--- config.mk ---
export PLATFORM = ihp-sg13g2
export DESIGN_NAME = uart_tx_queue
export DESIGN_NICKNAME = d
export VERILOG_FILES = /design/src/rtl/uart_tx_queue.sv
export SDC_FILE = /design/constraint.sdc
export NUM_CORES = 1
export LEC_CHECK = 0
export ABC_AREA = 1
export BUFFER_PORTS_ARGS = -buffer_cell sg13g2_buf_1
export CORE_UTILIZATION = 58
export CTS_BUF_LIST = sg13g2_buf_16
export DETAILED_ROUTE_END_ITERATION = 7
export HOLD_SLACK_MARGIN = 0.1
export PLACE_DENSITY = 0.79
export REMOVE_ABC_BUFFERS = 1
export SYNTH_ARGS = -nofsm -noshare
export SYNTH_HDL_FRONTEND = slang
export SYNTH_SLANG_ARGS = --single-unit
--- constraint.sdc ---
create_clock -name PCLK -period 1.4 [get_ports PCLK]
set_input_delay 0.21 -clock PCLK [delete_from_list [all_inputs] [get_ports PCLK]]
set_output_delay 0.21 -clock PCLK [all_outputs]
set_load 0.05 [all_outputs]
--- src/rtl/uart_tx_queue.sv ---
// UART transmit queue: byte FIFO feeding a tx_en/tx_busy/tx_done launch FSM; optional UART_TXQ_WATERMARK_EN adds low_wm/txq_low.
// Latency: a push into an idle empty queue raises tx_en one edge later; the next frame launches one edge after tx_done.
// Backpressure: wr_ready drops when full; a push while full is dropped and sets the sticky overflow flag.
module uart_tx_queue #(
    parameter int DATA_BITS = 8,
    parameter int DEPTH     = 16,
    parameter int LVL_W     = $clog2(DEPTH) + 1
) (
    input  logic                 PCLK,
    input  logic                 PRESET,
    input  logic                 wr_valid,
    input  logic [DATA_BITS-1:0] wr_data,
    output logic                 wr_ready,
    input  logic                 flush,
    input  logic                 clr_ovf,
    input  logic                 tx_busy,
    input  logic                 tx_done,
    output logic                 tx_en,
    output logic [DATA_BITS-1:0] tx_data,
    output logic                 empty,
    output logic                 full,
    output logic [LVL_W-1:0]     level,
    output logic                 overflow,
`ifdef UART_TXQ_WATERMARK_EN
    input  logic [LVL_W-1:0]     low_wm,
    output logic                 txq_low,
`endif
    output logic                 active
);

    localparam int PTR_W = $clog2(DEPTH);
    localparam logic [LVL_W-1:0] LVL_FULL = LVL_W'(DEPTH);

    typedef enum logic [1:0] {IDLE, START, WAIT} state_t;

    state_t               state, state_nxt;
    logic [DATA_BITS-1:0] mem [DEPTH];
    logic [PTR_W-1:0]     wr_ptr, rd_ptr;
    logic                 push, pop, load;

    assign full     = (level == LVL_FULL);
    assign empty    = (level == '0);
    assign wr_ready = !full;
    assign tx_en    = (state == START);
    assign active   = (state != IDLE);

    // flush outranks both push and pop so a flushed cycle never moves data
    assign push = wr_valid && !full && !flush;
    assign pop  = load;

    always_ff @(posedge PCLK) begin
        if (push) begin
            mem[wr_ptr] <= wr_data;
        end
    end

    always_ff @(posedge PCLK or posedge PRESET) begin
        if (PRESET) begin
            wr_ptr <= '0;
            rd_ptr <= '0;
            level  <= '0;
        end else if (flush) begin
            wr_ptr <= '0;
            rd_ptr <= '0;
            level  <= '0;
        end else begin
            if (push) wr_ptr <= wr_ptr + 1'b1;
            if (pop)  rd_ptr <= rd_ptr + 1'b1;
            case ({push, pop})
                2'b10:   level <= level + 1'b1;
                2'b01:   level <= level - 1'b1;
                default: level <= level;
            endcase
        end
    end

    // set wins over a coincident clear
    always_ff @(posedge PCLK or posedge PRESET) begin
        if (PRESET) begin
            overflow <= 1'b0;
        end else if (wr_valid && full && !flush) begin
            overflow <= 1'b1;
        end else if (clr_ovf) begin
            overflow <= 1'b0;
        end
    end

    always_ff @(posedge PCLK or posedge PRESET) begin
        if (PRESET) begin
            state   <= IDLE;
            tx_data <= '0;
        end else begin
            state <= state_nxt;
            if (load) tx_data <= mem[rd_ptr];
        end
    end

    always_comb begin
        state_nxt = state;
        load      = 1'b0;
        case (state)
            IDLE: begin
                if (!empty && !flush) begin
                    state_nxt = START;
                    load      = 1'b1;
                end
            end
            START: begin
                if (tx_done)      state_nxt = IDLE;
                else if (tx_busy) state_nxt = WAIT;
            end
            WAIT: begin
                if (tx_done) state_nxt = IDLE;
            end
            default: state_nxt = IDLE;
        endcase
    end

`ifdef UART_TXQ_WATERMARK_EN
    always_ff @(posedge PCLK or posedge PRESET) begin
        if (PRESET) begin
            txq_low <= 1'b1;
        end else begin
            txq_low <= (level <= low_wm);
        end
    end
`endif

endmodule

* After elaboration in Yosys (flattened, before gate mapping)
Memory sizes are Yosys's and may differ from the RTL's. A register that Yosys moved wholly into a read port is not among the register bits. Cells that the tools add are included.
Storage, ports and cells: bits in registers 16, RAM bits 128, word-level logic and storage cells 51, memories kept 1
Memories:
- mem | depth 16, width 8, read ports 1, clocked after memory_dff 1, wr ports 1, line 37 | logic [DATA_BITS-1:0] mem [DEPTH];
Cells by class: add/subtract/negate cells 4, eq/ne operators 8, mux-type cells 17, reductions and logical operators 16
Operators with widths (count):
- $mux 4 | 4
- $pmux 5 s2 | 1
- $add 4x1->4 const B | 2
- $mux 2 | 4
- $reduce_bool 2->1 | 4
- $mux 1 | 6
- $pmux 2 s3 | 1
- $add 5x1->5 const B | 1
- $eq 5x5->1 const B | 1
- $logic_and 1x1->1 | 5
- $logic_not 5->1 | 1
- $mux 5 | 1
- $sub 5x1->5 const B | 1
- $eq 2x1->1 const B | 2
- $eq 2x2->1 const B | 2
- $ne 2x2->1 const B | 2
- $logic_not 1->1 | 3
- $ne 3x3->1 const B | 1
- $reduce_and 3->1 | 1
- $reduce_bool 3->1 | 1
- $logic_not 2->1 | 1

* Logic depth before layout (Yosys ltp)
Gate-level depths: netlist of the first run.
depth in word-level cells 8, mapped depth 13, depth with buffers taken out 12

* Least setup slack after synthesis of the first run
OpenSTA, ideal clock, no wires.
path kind reg2reg, start register level[0], end register level[4], arrival time 1.654 ns, data required time 1.282 ns, slack -0.372 ns, stages on the path, launching flop included 13, path buffers 1, cells stage by stage dfrbpq_1 nor2_2 nand3_1 nand2_2 buf_8 nand3_1 nor2_2 inv_1 o21ai_1 nand3_1 nand2_1 nand2_1 nor2b_2
Between the ends: elaborated cells between the ends (all ways) 16, those cells by class add/sub (2); eq/ne (3); mux (4); reduce/logical (7)
RTL lines:
- from (decl) | line 22 | output logic [LVL_W-1:0] level,
- from (signal assigned) | line 70 | 2'b10: level <= level + 1'b1;
- from (signal assigned) | line 71 | 2'b01: level <= level - 1'b1;
- from (signal assigned) | line 72 | default: level <= level;
- $eq 5x5->1 (*) | line 41 | assign full = (level == LVL_FULL);
- $logic_not 1->1 (*)
- net wr_ready | line 13 | output logic wr_ready,
- $logic_and 1x1->1 (*) (2 in a row) | line 48 | assign push = wr_valid && !full && !flush;
- $eq 2x1->1 / $eq 2x2->1 (equally long branches) | line 69 | case ({push, pop})
- $pmux 5 s2 | line 69
- $mux 5 | line 62 | end else if (flush) begin
The timed path passes the listed nets; every way through them passes the cells marked *. A chain may end at the register's enable or synchronous reset.

* Worst setup path after layout of the first run
start register level[3], end register level[4]
Between the ends: cells in the longest elaborated chain, start to end 8, elaborated cells between the ends (all ways) 16, those cells by class add/sub (2); eq/ne (3); mux (4); reduce/logical (7)
Ends and longest elaborated chain:
- $logic_not 5->1 | line 42 | assign empty = (level == '0);
- $logic_not 1->1 | line 103 | if (!empty && !flush) begin
- $logic_and 1x1->1 | line 103
- $mux 1 | line 103
- $mux 1 | line 101 | case (state)
- $eq 2x1->1 / $eq 2x2->1 (equally long branches) | line 69
- $pmux 5 s2 | line 69
- $mux 5 | line 62
Several ways; a longest one is shown, not always the timed one.

==> results of run 1 <==
[worst max-delay path: stages, from the launching register on]
cell	delay, ns
dfrbpq_2	0.18
nor2_2	0.08
nand3_1	0.14
nand2_2	0.07
buf_1	0.08
nor2b_2	0.16
nor2b_1	0.09
o21ai_1	0.18
nand3_1	0.15
nand3_1	0.07
nand2_1	0.07
nor2b_2	0.05
[placed cells by master, fill, tap and decap left out, types with 2 or more instances in the layout]
cell	netlist	final
a21o_1	5	5
a21oi_1	37	36
a221oi_1	13	13
a22oi_1	9	9
and2_1	3	3
buf_1	48	114
buf_16	0	49
buf_2	1	27
buf_4	1	4
buf_8	1	2
dfrbpq_1	152	148
dfrbpq_2	0	4
dlygate4sd3_1	0	2
inv_1	42	49
nand2_1	179	164
nand2_2	1	16
nand2b_1	42	42
nand3_1	56	56
nor2_1	29	26
nor2_2	3	6
nor2b_1	6	6
nor2b_2	2	2
nor3_1	5	5
nor3_2	4	4
o21ai_1	162	162
tiehi	1	128
[through the flow]
| stage | hold slack (ns) | worst slack [ns] | cell area [um2] | std cells | utilization |
|---|---|---|---|---|---|
| after CTS | 0.1693 | 0.03057 | 16810 | 1077 | 0.7663 |
| after global placement | 0.2748 | 0.04786 | 14500 | 1016 | 0.6609 |
| after global routing | 0.1796 | -0.1413 | 16990 | 1085 | 0.7744 |
| after detailed placement | 0.2795 | -0.01422 | 14500 | 1016 | 0.6609 |
| final | 0.1840 | -0.03106 | 16990 | 1085 | 0.7744 |
| after floorplan | 0.2657 | -0.4506 | 13430 | 879 | - |
[timing repair]
| item | CTS | global route |
|---|---|---|
| setup buffers | 2 | 9 |
| cloned | 0 | 0 |
| resized for setup | 0 | 43 |
| hold buffers | 2 | 0 |
| endpoints found under the hold margin | 3 | 0 |
| pin swaps | 0 | 8 |
| setup endpoints to repair | 1 | 53 |
[area by class of cell]
| cell class | count | area [um2] |
|---|---|---|
| Sequential cell | 152 | 7454 |
| Fill cell | 858 | 4948 |
| Multi-Input combinational cell | 557 | 4899 |
| Clock buffer | 49 | 2223 |
| Timing Repair Buffer | 149 | 1210 |
| Tie cell | 128 | 929.0 |
| Inverter | 42 | 230.4 |
| Clock inverter | 8 | 43.55 |
[metal layers]
| metal | global-route usage | part of all wire |
|---|---|---|
| Metal4 | 0.005960 | 0.069 |
| Metal3 | 0.1699 | 0.44 |
| Metal2 | 0.2619 | 0.49 |
| Metal5 | 0 | 0.00019 |
[cell families after synthesis]
| family | share of synthesized area |
|---|---|
| AND/OR/NAND/NOR | 0.2071 |
| other | 0.0005624 |
| buffers and inverters | 0.04836 |
| AO/OA/AOI/OAI | 0.1670 |
| flip-flops | 0.5770 |
[flip-flops by register name, summed over array words and instances (netlist names)]
| signal | flops |
|---|---|
| overflow | 1 |
| wr_ptr | 4 |
| tx_data | 8 |
| rd_ptr | 4 |
| level | 5 |
| mem | 128 |
| state | 2 |
[how the worst min path moves through the flow]
stage               start          to  slack (ns)  cells after the start
2_1_floorplan   mem[0][0]   mem[0][0]        0.27                      2
3_3_place_gp   mem[12][6]  mem[12][6]        0.27                      2
3_5_place_dp    mem[1][6]   mem[1][6]        0.28                      2
4_1_cts           tx_done    state[1]        0.17                      3
5_1_grt          wr_valid    overflow        0.18                      4
6_report         wr_valid    overflow        0.18                      4
[where the power goes]
part,switching (mW),internal (mW)
clock,1.76,5.08
sequential,0.298,6.94
combinational,1.87,0.928
total,3.93,12.9
==> impl_metrics.csv, run 1 <==
group,metric,value,unit
sta,fmax,0.6988,GHz
power,ir_drop,43180,uV
critical_path,critPathLaunchType,"flip-flop",
sta,final-hold-violation-count,0,
sta,worst_clock_skew,0.005210,ns
drt,wl_metal2,13200,um
power,p_total,16.88,mW
yosys,yosysMostFrequentCell,"nand2_1",
cts,clock_path_buffers,3,
drt,post_drt_wl_per_cell,24.86,um
sta,worst_slew_pin_slew,0.3179,ns
worst_hold_path,hp-class,"in -> reg",
sta,fin_crit_sh,1.022,
layout,n_antenna_cell,0,
layout,areaGrowthSynthToFinish,31.63,%
yosys,synth_area,0.01291,mm2
sta,setup-tns-final,-0.03106,ns
drt,dr.pass1.iters,5,
yosys,synth_cells,803,
placement,gp_congestion,0.4623,
layout,fin_nets,1094,
critical_path,crit_path_end_kind,"flip-flop",
global_routing,grt_pass1_wl,41900,um
job,maxCapViolations,0,
die,core_area,0.02194,mm2
placement,hpwl,19230,um
drt,drt_iter0_drc,418,
cts,clock_latency,0.28,ns
sta,rsz0062_at_grt,"true",
drt,vias,6506,
outcome,violations,"max-fanout violations, negative setup slack",
sta,period_needed,1.431,ns
die,die_x,184.2,um
yosys,yosysWarnings,1,
critical_path,worstSetupPathType,"reg -> reg",
layout,drive_gt1_frac,0.1069,
yosys,ys_seq_area_frac,0.5770,
drt,metal4_wirelength,1849,um
critical_path,rrSetupSlack,-0.03,ns
yosys,ys_seq_elements,152,
critical_path,r2r_cells,11,
global_routing,antenna_found_initial,0,
global_routing,grt_pass1_vias,6522,
critical_path,worstReg2RegEnd,"level[4]",
die,pin_count,34,
sta,setup_viol,1,
yosys,yosys.area.top_type_share,0.5770,
drt,drt_wl_total,26980,um
sta,max_slew_margin,0.8732,
yosys,synthTopCellsByCount,"nand2_1 (179), o21ai_1 (162), dfrbpq_1 (152)",
die,die_h,184.2,um
global_routing,grtUsageTotal,0.1069,
global_routing,grt_max_degree,17,
critical_path,cp_data_arrival_time,1.59,ns
power,powerDensity,993.7,mW/mm2
die,tap_cells,0,
critical_path,endpoint,"level[4]",
global_routing,overflow,0,
outcome,status,"finished with violations",
die,start_util,0.5883,
yosys,synth_area_per_cell,16.07,um2
drt,drcViolationCount,0,
cts,numCtsBuffers,49,
critical_path,rr_startpoint,"level[3]",
cts,cts.sinks,152,
cts,cts-root-buf,"buf_16",
critical_path,worst-path-max-fanout,5,
power,cellLeakagePower,447.8,nW
cts,cts_tree,"done",
yosys,netlist-cell-type-count,24,
die,rows,39,
sta,slew_viol_final,0,
drt,via_per_inst,5.996,
placement,numPortBuffers,33,
drt,ant_nets,0,
critical_path,worstPathRequired,1.56,ns
die,die-area,0.03392,mm2
sta,setup_ws,-0.03106,ns
yosys,synth_area_leader_cell,"dfrbpq_1",
cts,path_clk_slew,0.02,ns
sta,drv_fanout,1,
cts,htreeDepth,5,
critical_path,setup.worst_path.start,"level[3]",
drt,metal3_length,11930,um
yosys,synth_flop_cell,"dfrbpq_1",
yosys,synth_area_leaders,"dfrbpq_1 (58%), o21ai_1 (11%), nand2_1 (10%)",
Power figures use the tool's default switching activity.
==> inputs of run 2 (changes only) <==
--- a/config.mk
+++ b/config.mk
@@ -7,11 +7,12 @@
 export LEC_CHECK = 0
 export ABC_AREA = 1
 export BUFFER_PORTS_ARGS = -buffer_cell sg13g2_buf_1
-export CORE_UTILIZATION = 58
+export CORE_MARGIN = 20
+export CORE_UTILIZATION = 55
 export CTS_BUF_LIST = sg13g2_buf_16
 export DETAILED_ROUTE_END_ITERATION = 7
 export HOLD_SLACK_MARGIN = 0.1
-export PLACE_DENSITY = 0.79
+export PLACE_DENSITY = 0.76
 export REMOVE_ABC_BUFFERS = 1
 export SYNTH_ARGS = -nofsm -noshare
 export SYNTH_HDL_FRONTEND = slang
==> run 2 against run 1 <==
The flow finishes with violations (max-fanout violations). Sequential share of layout area is 0.11 points higher. Sequential power hardly changed. Via count down 3.8%. Clock power about the same. Worst hold slack lost 0.038 ns. Register-to-register slack better by 0.13 ns. Largest cell class unchanged. Largest power group unchanged.
==> impl_metrics.csv, run 2 (synthesis results as in run 1) <==
group,metric,value,unit
die,tap_cells,0,
die,core_area,0.02250,mm2
layout,largest_register_ffs,128,
layout,areaGrowthSynthToFinish,31.24,%
cts,path_clk_slew,0.02,ns
power,p_clk_frac,0.407,
critical_path,worstSetupPathType,"reg -> reg",
sta,fin_crit_sh,0.9302,
cts,htreeDepth,5,
sta,worst_clock_skew,0.005348,ns
layout,fillers,941,
global_routing,grt_pass1_wl,40280,um
critical_path,critPathLaunchType,"flip-flop",
layout,largest-register,"mem",
power,switching_power,3.888,mW
critical_path,worst-path-max-fanout,8,
layout,final_cell_mix,"nand2_1 (179), o21ai_1 (162), dfrbpq_1 (150)",
power,switching_share,0.2304,
placement,dpl_worst_slack,0.03519,ns
placement,numPortBuffers,33,
outcome,violations,"max-fanout violations",
drt,via_per_inst,5.800,
cts,cts.sinks,152,
critical_path,cp_data_arrival_time,1.45,ns
critical_path,cp_cell_sequence,"nor2_2 > nand3_1 > nand3_1 > buf_2 > nor3_1 > and2_1 > o21ai_1 > a21oi_1",
power,powerDensity,996.2,mW/mm2
drt,drt_wl_total,25600,um
cts,numCtsBuffers,49,
layout,design_area,0.01694,mm2
critical_path,cpMaxStageDelayCell,"nand3_1",
drt,vias,6258,
global_routing,grt_pass1_vias,6159,
layout,fin_nets,1088,
layout,top_regs,"mem x128, tx_data x8, level x5",
die,pin_count,34,
global_routing,grtUsageTotal,0.09391,
power,intPower,12.98,mW
power,p_comb_frac,0.165,
power,cellLeakagePower,479.0,nW
die,die_h,193.2,um
critical_path,critPathBufInv,1,
sta,setup-tns-final,0,ns
layout,n_antenna_cell,0,
drt,drcViolationCount,0,
drt,dr.pass1.iters,5,
worst_hold_path,hold_start,"wr_data[3]",
sta,setup_viol,0,
layout,utilization,0.7527,
global_routing,grt_max_degree,17,
critical_path,crit_family,"simple AND/OR/NAND/NOR gates",
critical_path,rr_startpoint,"level[1]",
critical_path,crit_path_end_kind,"flip-flop",
job,maxCapViolations,0,
die,die-area,0.03732,mm2
sta,final-hold-violation-count,0,
sta,max_slew_margin,0.8909,
critical_path,max_stage_delay,0.21,ns
layout,drive_gt1_frac,0.08804,
sta,fmax,0.7679,GHz
layout,instances_no_fill,1079,
die,rows,39,
power,ir_drop,17870,uV
critical_path,setup.worst_path.start,"level[1]",
layout,final_common_cell,"nand2_1",
drt,ant_nets,0,
sta,slew_viol_final,0,
placement,place_inst,1017,
power,p_seq_frac,0.428,
drt,post_drt_wl_per_cell,23.72,um
global_routing,overflow,0,
cts,cts_tree,"done",
placement,postPlaceCellArea,0.01459,mm2
placement,hpwl,18380,um
sta,setup_ws,0.09772,ns
critical_path,worstPathRequired,1.55,ns
cts,clock_latency,0.28,ns
sta,drv_fanout,1,
worst_hold_path,hp-class,"in -> reg",
die,start_util,0.5735,
outcome,status,"finished with violations",
sta,worst_slew_pin_slew,0.2736,ns
critical_path,cp_common_cell,"nand3_1",
placement,gp_congestion,0.4988,
drt,drt_iter0_drc,350,
sta,period_needed,1.302,ns
die,die_x,193.2,um
cts,clock_path_buffers,3,
global_routing,antenna_found_initial,0,
cts,cts-root-buf,"buf_16",
-- run 2: power groups by stage --
stage / Clock [mW] / Sequential (mW) / Combinational [mW]
after floorplan: 0 / 7.47 / 1.51
after global placement: 0 / 7.23 / 2.63
after detailed placement: 0 / 7.25 / 2.68
after CTS: 6.89 / 7.22 / 2.73
after global routing: 7.07 / 7.28 / 3.07
final: 6.86 / 7.23 / 2.78
-- run 2: final cells by class --
cell class / instances / area [um2] / area share
Timing Repair Buffer: 143 / 1221 / 0.07209
Tie cell: 128 / 929.0 / 0.05485
Sequential cell: 152 / 7450 / 0.4399
Clock inverter: 8 / 43.55 / 0.002571
Clock buffer: 49 / 2223 / 0.1312
Inverter: 42 / 230.4 / 0.01360
Multi-Input combinational cell: 557 / 4841 / 0.2858
-- run 2: worst register-to-register path: stages, from the launching register on --
cell	delay [ns]
dfrbpq_1	0.20
nor2_2	0.06
nand3_1	0.05
nand3_1	0.21
buf_2	0.20
nor3_1	0.14
and2_1	0.15
o21ai_1	0.06
a21oi_1	0.09
-- run 2: metal layers --
metal | part of all wire | routed length, um | global-route usage | vias to the layer above
Metal3 | 0.44 | 11230 | 0.1477 | 179
Metal1 | - | - | - | 3236
Metal4 | 0.046 | 1179 | 0.002653 | 0
Metal2 | 0.52 | 13190 | 0.2351 | 2843
Metal5 | 0 | 0 | 0 | -
-- run 2: worst paths after layout --
check / endpoint / slack [ns] / depth (start not counted)
worst max-delay path: rd_ptr[3] / 0.1 / 8
worst min-delay path: mem[2][3] / 0.15 / 3
worst max register to register: rd_ptr[3] / 0.1 / 8
worst min register to register: mem[12][2] / 0.29 / 2
max in group asynchronous: tx_data[7] / 0.81 / 3
min in group asynchronous: level[1] / 0.27 / 2
-- run 2: repair_timing --
| action | in CTS | in global routing |
|---|---|---|
| resized for setup | 0 | 11 |
| hold endpoints to repair | 3 | 0 |
| setup buffers | 0 | 3 |
| endpoints found under the setup margin | 0 | 14 |
| hold buffers | 2 | 0 |
-- run 2: per-stage QoR --
step                      hold WS (ns)  power [mW]
final                           0.1462       16.87
after global routing            0.1437       17.42
after CTS                       0.1290       16.84
after detailed placement        0.2804       9.931
after global placement          0.2751       9.861
after floorplan                 0.2657       8.983
==> inputs of run 3 (changes only) <==
--- a/config.mk
+++ b/config.mk
@@ -5,7 +5,6 @@
 export SDC_FILE = /design/constraint.sdc
 export NUM_CORES = 1
 export LEC_CHECK = 0
-export ABC_AREA = 1
 export BUFFER_PORTS_ARGS = -buffer_cell sg13g2_buf_1
 export CORE_MARGIN = 20
 export CORE_UTILIZATION = 55
==> run 3 against run 2 <==
The run still ends with max-fanout violations unresolved. Combinational power is 33% lower. Critical path depth is 5 lower. Non-clock buffer count is 35 lower. Count of clock-buffer cells in the layout stayed put. Global-route usage is 0.88 points lower. Sequential share of layout area is 0.46 points higher. Final area is 1.1% lower. Wire length is 9.0% lower. Worst setup slack worse by 0.025 ns. Critical endpoint is now active. Largest cell class unchanged.
==> impl_metrics.csv, run 3 <==
group,metric,value,unit
outcome,violations,"max-fanout violations",
critical_path,worstReg2RegEnd,"tx_data[0]",
placement,gp_congestion,0.4618,
yosys,synthTopCellsByCount,"dfrbpq_1 (152), mux2_1 (137), mux4_1 (40)",
sta,drv_fanout,1,
sta,fmax,0.7534,GHz
critical_path,worst-path-max-fanout,7,
placement,postPlaceCellArea,0.01436,mm2
drt,via_per_inst,6.196,
drt,post_drt_wl_per_cell,31.76,um
yosys,synth_flop_cell,"dfrbpq_1",
yosys,ys_seq_area_frac,0.5717,
layout,n_antenna_cell,0,
sta,final-hold-violation-count,0,
layout,largest-register,"mem",
worst_hold_path,hp-class,"in -> reg",
die,core_area,0.02322,mm2
yosys,synth_area_leader_cell,"dfrbpq_1",
sta,period_needed,1.327,ns
drt,drt_iter0_drc,229,
cts,numCtsBuffers,49,
critical_path,crit_path_end_kind,"primary output",
sta,fin_crit_sh,0.9481,
yosys,synth_area,0.01303,mm2
global_routing,antenna_found_initial,0,
die,die_x,193.9,um
cts,path_clk_slew,0.02,ns
drt,drcViolationCount,0,
die,tap_cells,0,
outcome,status,"finished with violations",
die,pin_count,34,
drt,vias,4542,
critical_path,critPathLaunchType,"flip-flop",
sta,setup_viol,0,
critical_path,cp_data_arrival_time,1.12,ns
worst_hold_path,min_to,"mem[1][6]",
drt,metal3_length,10250,um
global_routing,grtUsageTotal,0.08516,
critical_path,rrSetupSlack,0.09,ns
job,maxCapViolations,0,
yosys,synth_cells,495,
yosys,yosysMostFrequentCell,"dfrbpq_1",
placement,hpwl,16340,um
global_routing,grt_max_degree,17,
sta,slew_viol_final,0,
layout,design_area,0.01675,mm2
critical_path,worstSetupPathType,"reg -> out",
drt,ant_nets,0,
cts,clock_path_buffers,3,
global_routing,overflow,0,
yosys,yosys.area.top_type_share,0.5717,
critical_path,rr_startpoint,"rd_ptr[1]",
layout,final_cell_mix,"dfrbpq_1 (152), mux2_1 (137), tiehi (128)",
layout,largest_register_ffs,128,
drt,drt_wl_total,23280,um
die,rows,40,
drt,dr.pass1.iters,4,
power,powerDensity,921.2,mW/mm2
cts,cts-root-buf,"buf_16",
layout,final_common_cell,"dfrbpq_1",
cts,clock_latency,0.29,ns
cts,htreeDepth,5,
critical_path,r2r_cells,4,
die,die_h,193.9,um
sta,worst_clock_skew,0.009377,ns
placement,numPortBuffers,33,
yosys,yosysWarnings,1,
power,ir_drop,14480,uV
sta,worst_slew_pin_slew,0.3013,ns
layout,utilization,0.7214,
yosys,synth_area_leaders,"dfrbpq_1 (57%), mux2_1 (19%), mux4_1 (12%)",
drt,wl_metal2,12440,um
worst_hold_path,whs_path_depth,2,
die,die-area,0.03759,mm2
layout,areaGrowthSynthToFinish,28.63,%
cts,cts_tree,"done",
yosys,ys_seq_elements,152,
sta,max_slew_margin,0.8798,
yosys,synth_area_per_cell,26.31,um2
worst_hold_path,hold_start,"wr_data[6]",
global_routing,grt_pass1_wl,35310,um
layout,top_regs,"mem x128, tx_data x8, level x5",
global_routing,grt_pass1_vias,4937,
critical_path,worstPathRequired,1.19,ns
layout,drive_gt1_frac,0.1201,
yosys,netlist-cell-type-count,31,
drt,metal4_wirelength,563,um
power,cellLeakagePower,559.9,nW
die,start_util,0.5609,
cts,cts.sinks,152,
layout,fin_nets,742,
[run 3: changes by cell type after synthesis, moves of 7 or more]
cell      delta
a22oi_1      -7
nand2b_1    -37
inv_1       -35
o21ai_1    -153
buf_2       +12
nor2_1       -9
buf_1       -18
a21oi_1     -30
mux4_1      +40
mux2_1     +137
nand3_1     -51
a221oi_1    -13
nand2_1    -165
[run 3: timing repair]
action	4_1_cts	5_1_grt
setup endpoints to repair	3	34
gates resized for setup	3	16
pin swaps	2	3
hold buffers	1	0
setup buffers	0	4
hold endpoints to repair	1	0
[run 3: worst max path at each step]
stage	startpoint	endpoint	slack, ns	cells after the start
global route	state[1]	active	-0.02	3
finish	state[1]	active	0.07	3
detailed placement	rd_ptr[1]	tx_data[0]	0.08	4
floorplan	rd_ptr[1]	tx_data[0]	-0.53	3
global placement	rd_ptr[1]	tx_data[0]	0.1	4
CTS	level[0]	full	0.001	5
[run 3: area by class of cell]
class | count | area (um2)
Clock buffer | 49 | 2223
Clock inverter | 8 | 43.55
Fill cell | 876 | 6470
Inverter | 7 | 39.92
Multi-Input combinational cell | 281 | 5006
Sequential cell | 152 | 7446
Tie cell | 128 | 929.0
Timing Repair Buffer | 108 | 1067
[run 3: worst max-delay path, cell delays in order (launching register included)]
cell and delay [ns]:
dfrbpq_1 0.20, nor2_1 0.21, inv_1 0.20, buf_1 0.22
[run 3: layer usage]
| metal | track usage | up-vias | part of all wire |
|---|---|---|---|
| Metal1 | - | 2299 | - |
| Metal2 | 0.2143 | 2136 | 0.53 |
| Metal3 | 0.1335 | 103 | 0.44 |
| Metal4 | 0.001801 | 4 | 0.024 |
| Metal5 | 0 | - | 0.0012 |
[run 3: stage by stage]
| step | cells | worst slack, ns | hold WS, ns | setup TNS, ns | power [mW] |
|---|---|---|---|---|---|
| 2_1_floorplan | 568 | -0.5269 | 0.2627 | -16.98 | 8.084 |
| 3_3_place_gp | 671 | 0.09750 | 0.3081 | 0 | 8.526 |
| 3_5_place_dp | 671 | 0.07576 | 0.3092 | 0 | 8.574 |
| 4_1_cts | 729 | 0.0009891 | 0.1187 | 0 | 15.42 |
| 5_1_grt | 733 | -0.02180 | 0.1010 | -0.02806 | 15.86 |
| 6_report | 733 | 0.07261 | 0.1380 | 0 | 15.43 |
[run 3: cells by family (layout without fill, tap and decap cells)]
kind of cell / Yosys count / in the layout / synth area share
simple gates: 77 / 77 / 0.05293
compound gates: 20 / 20 / 0.01476
other cells: 1 / 128 / 0.0005572
flops: 152 / 152 / 0.5717
xor+xnor: 7 / 7 / 0.007801
buf+inv: 61 / 172 / 0.04444
mux: 177 / 177 / 0.3078
[run 3: power by group]
group	switching, mW	total (mW)	internal [mW]
logic	0.944	1.86	0.913
clock network	1.76	6.84	5.08
registers	0.190	6.74	6.55
total	2.89	15.4	12.5
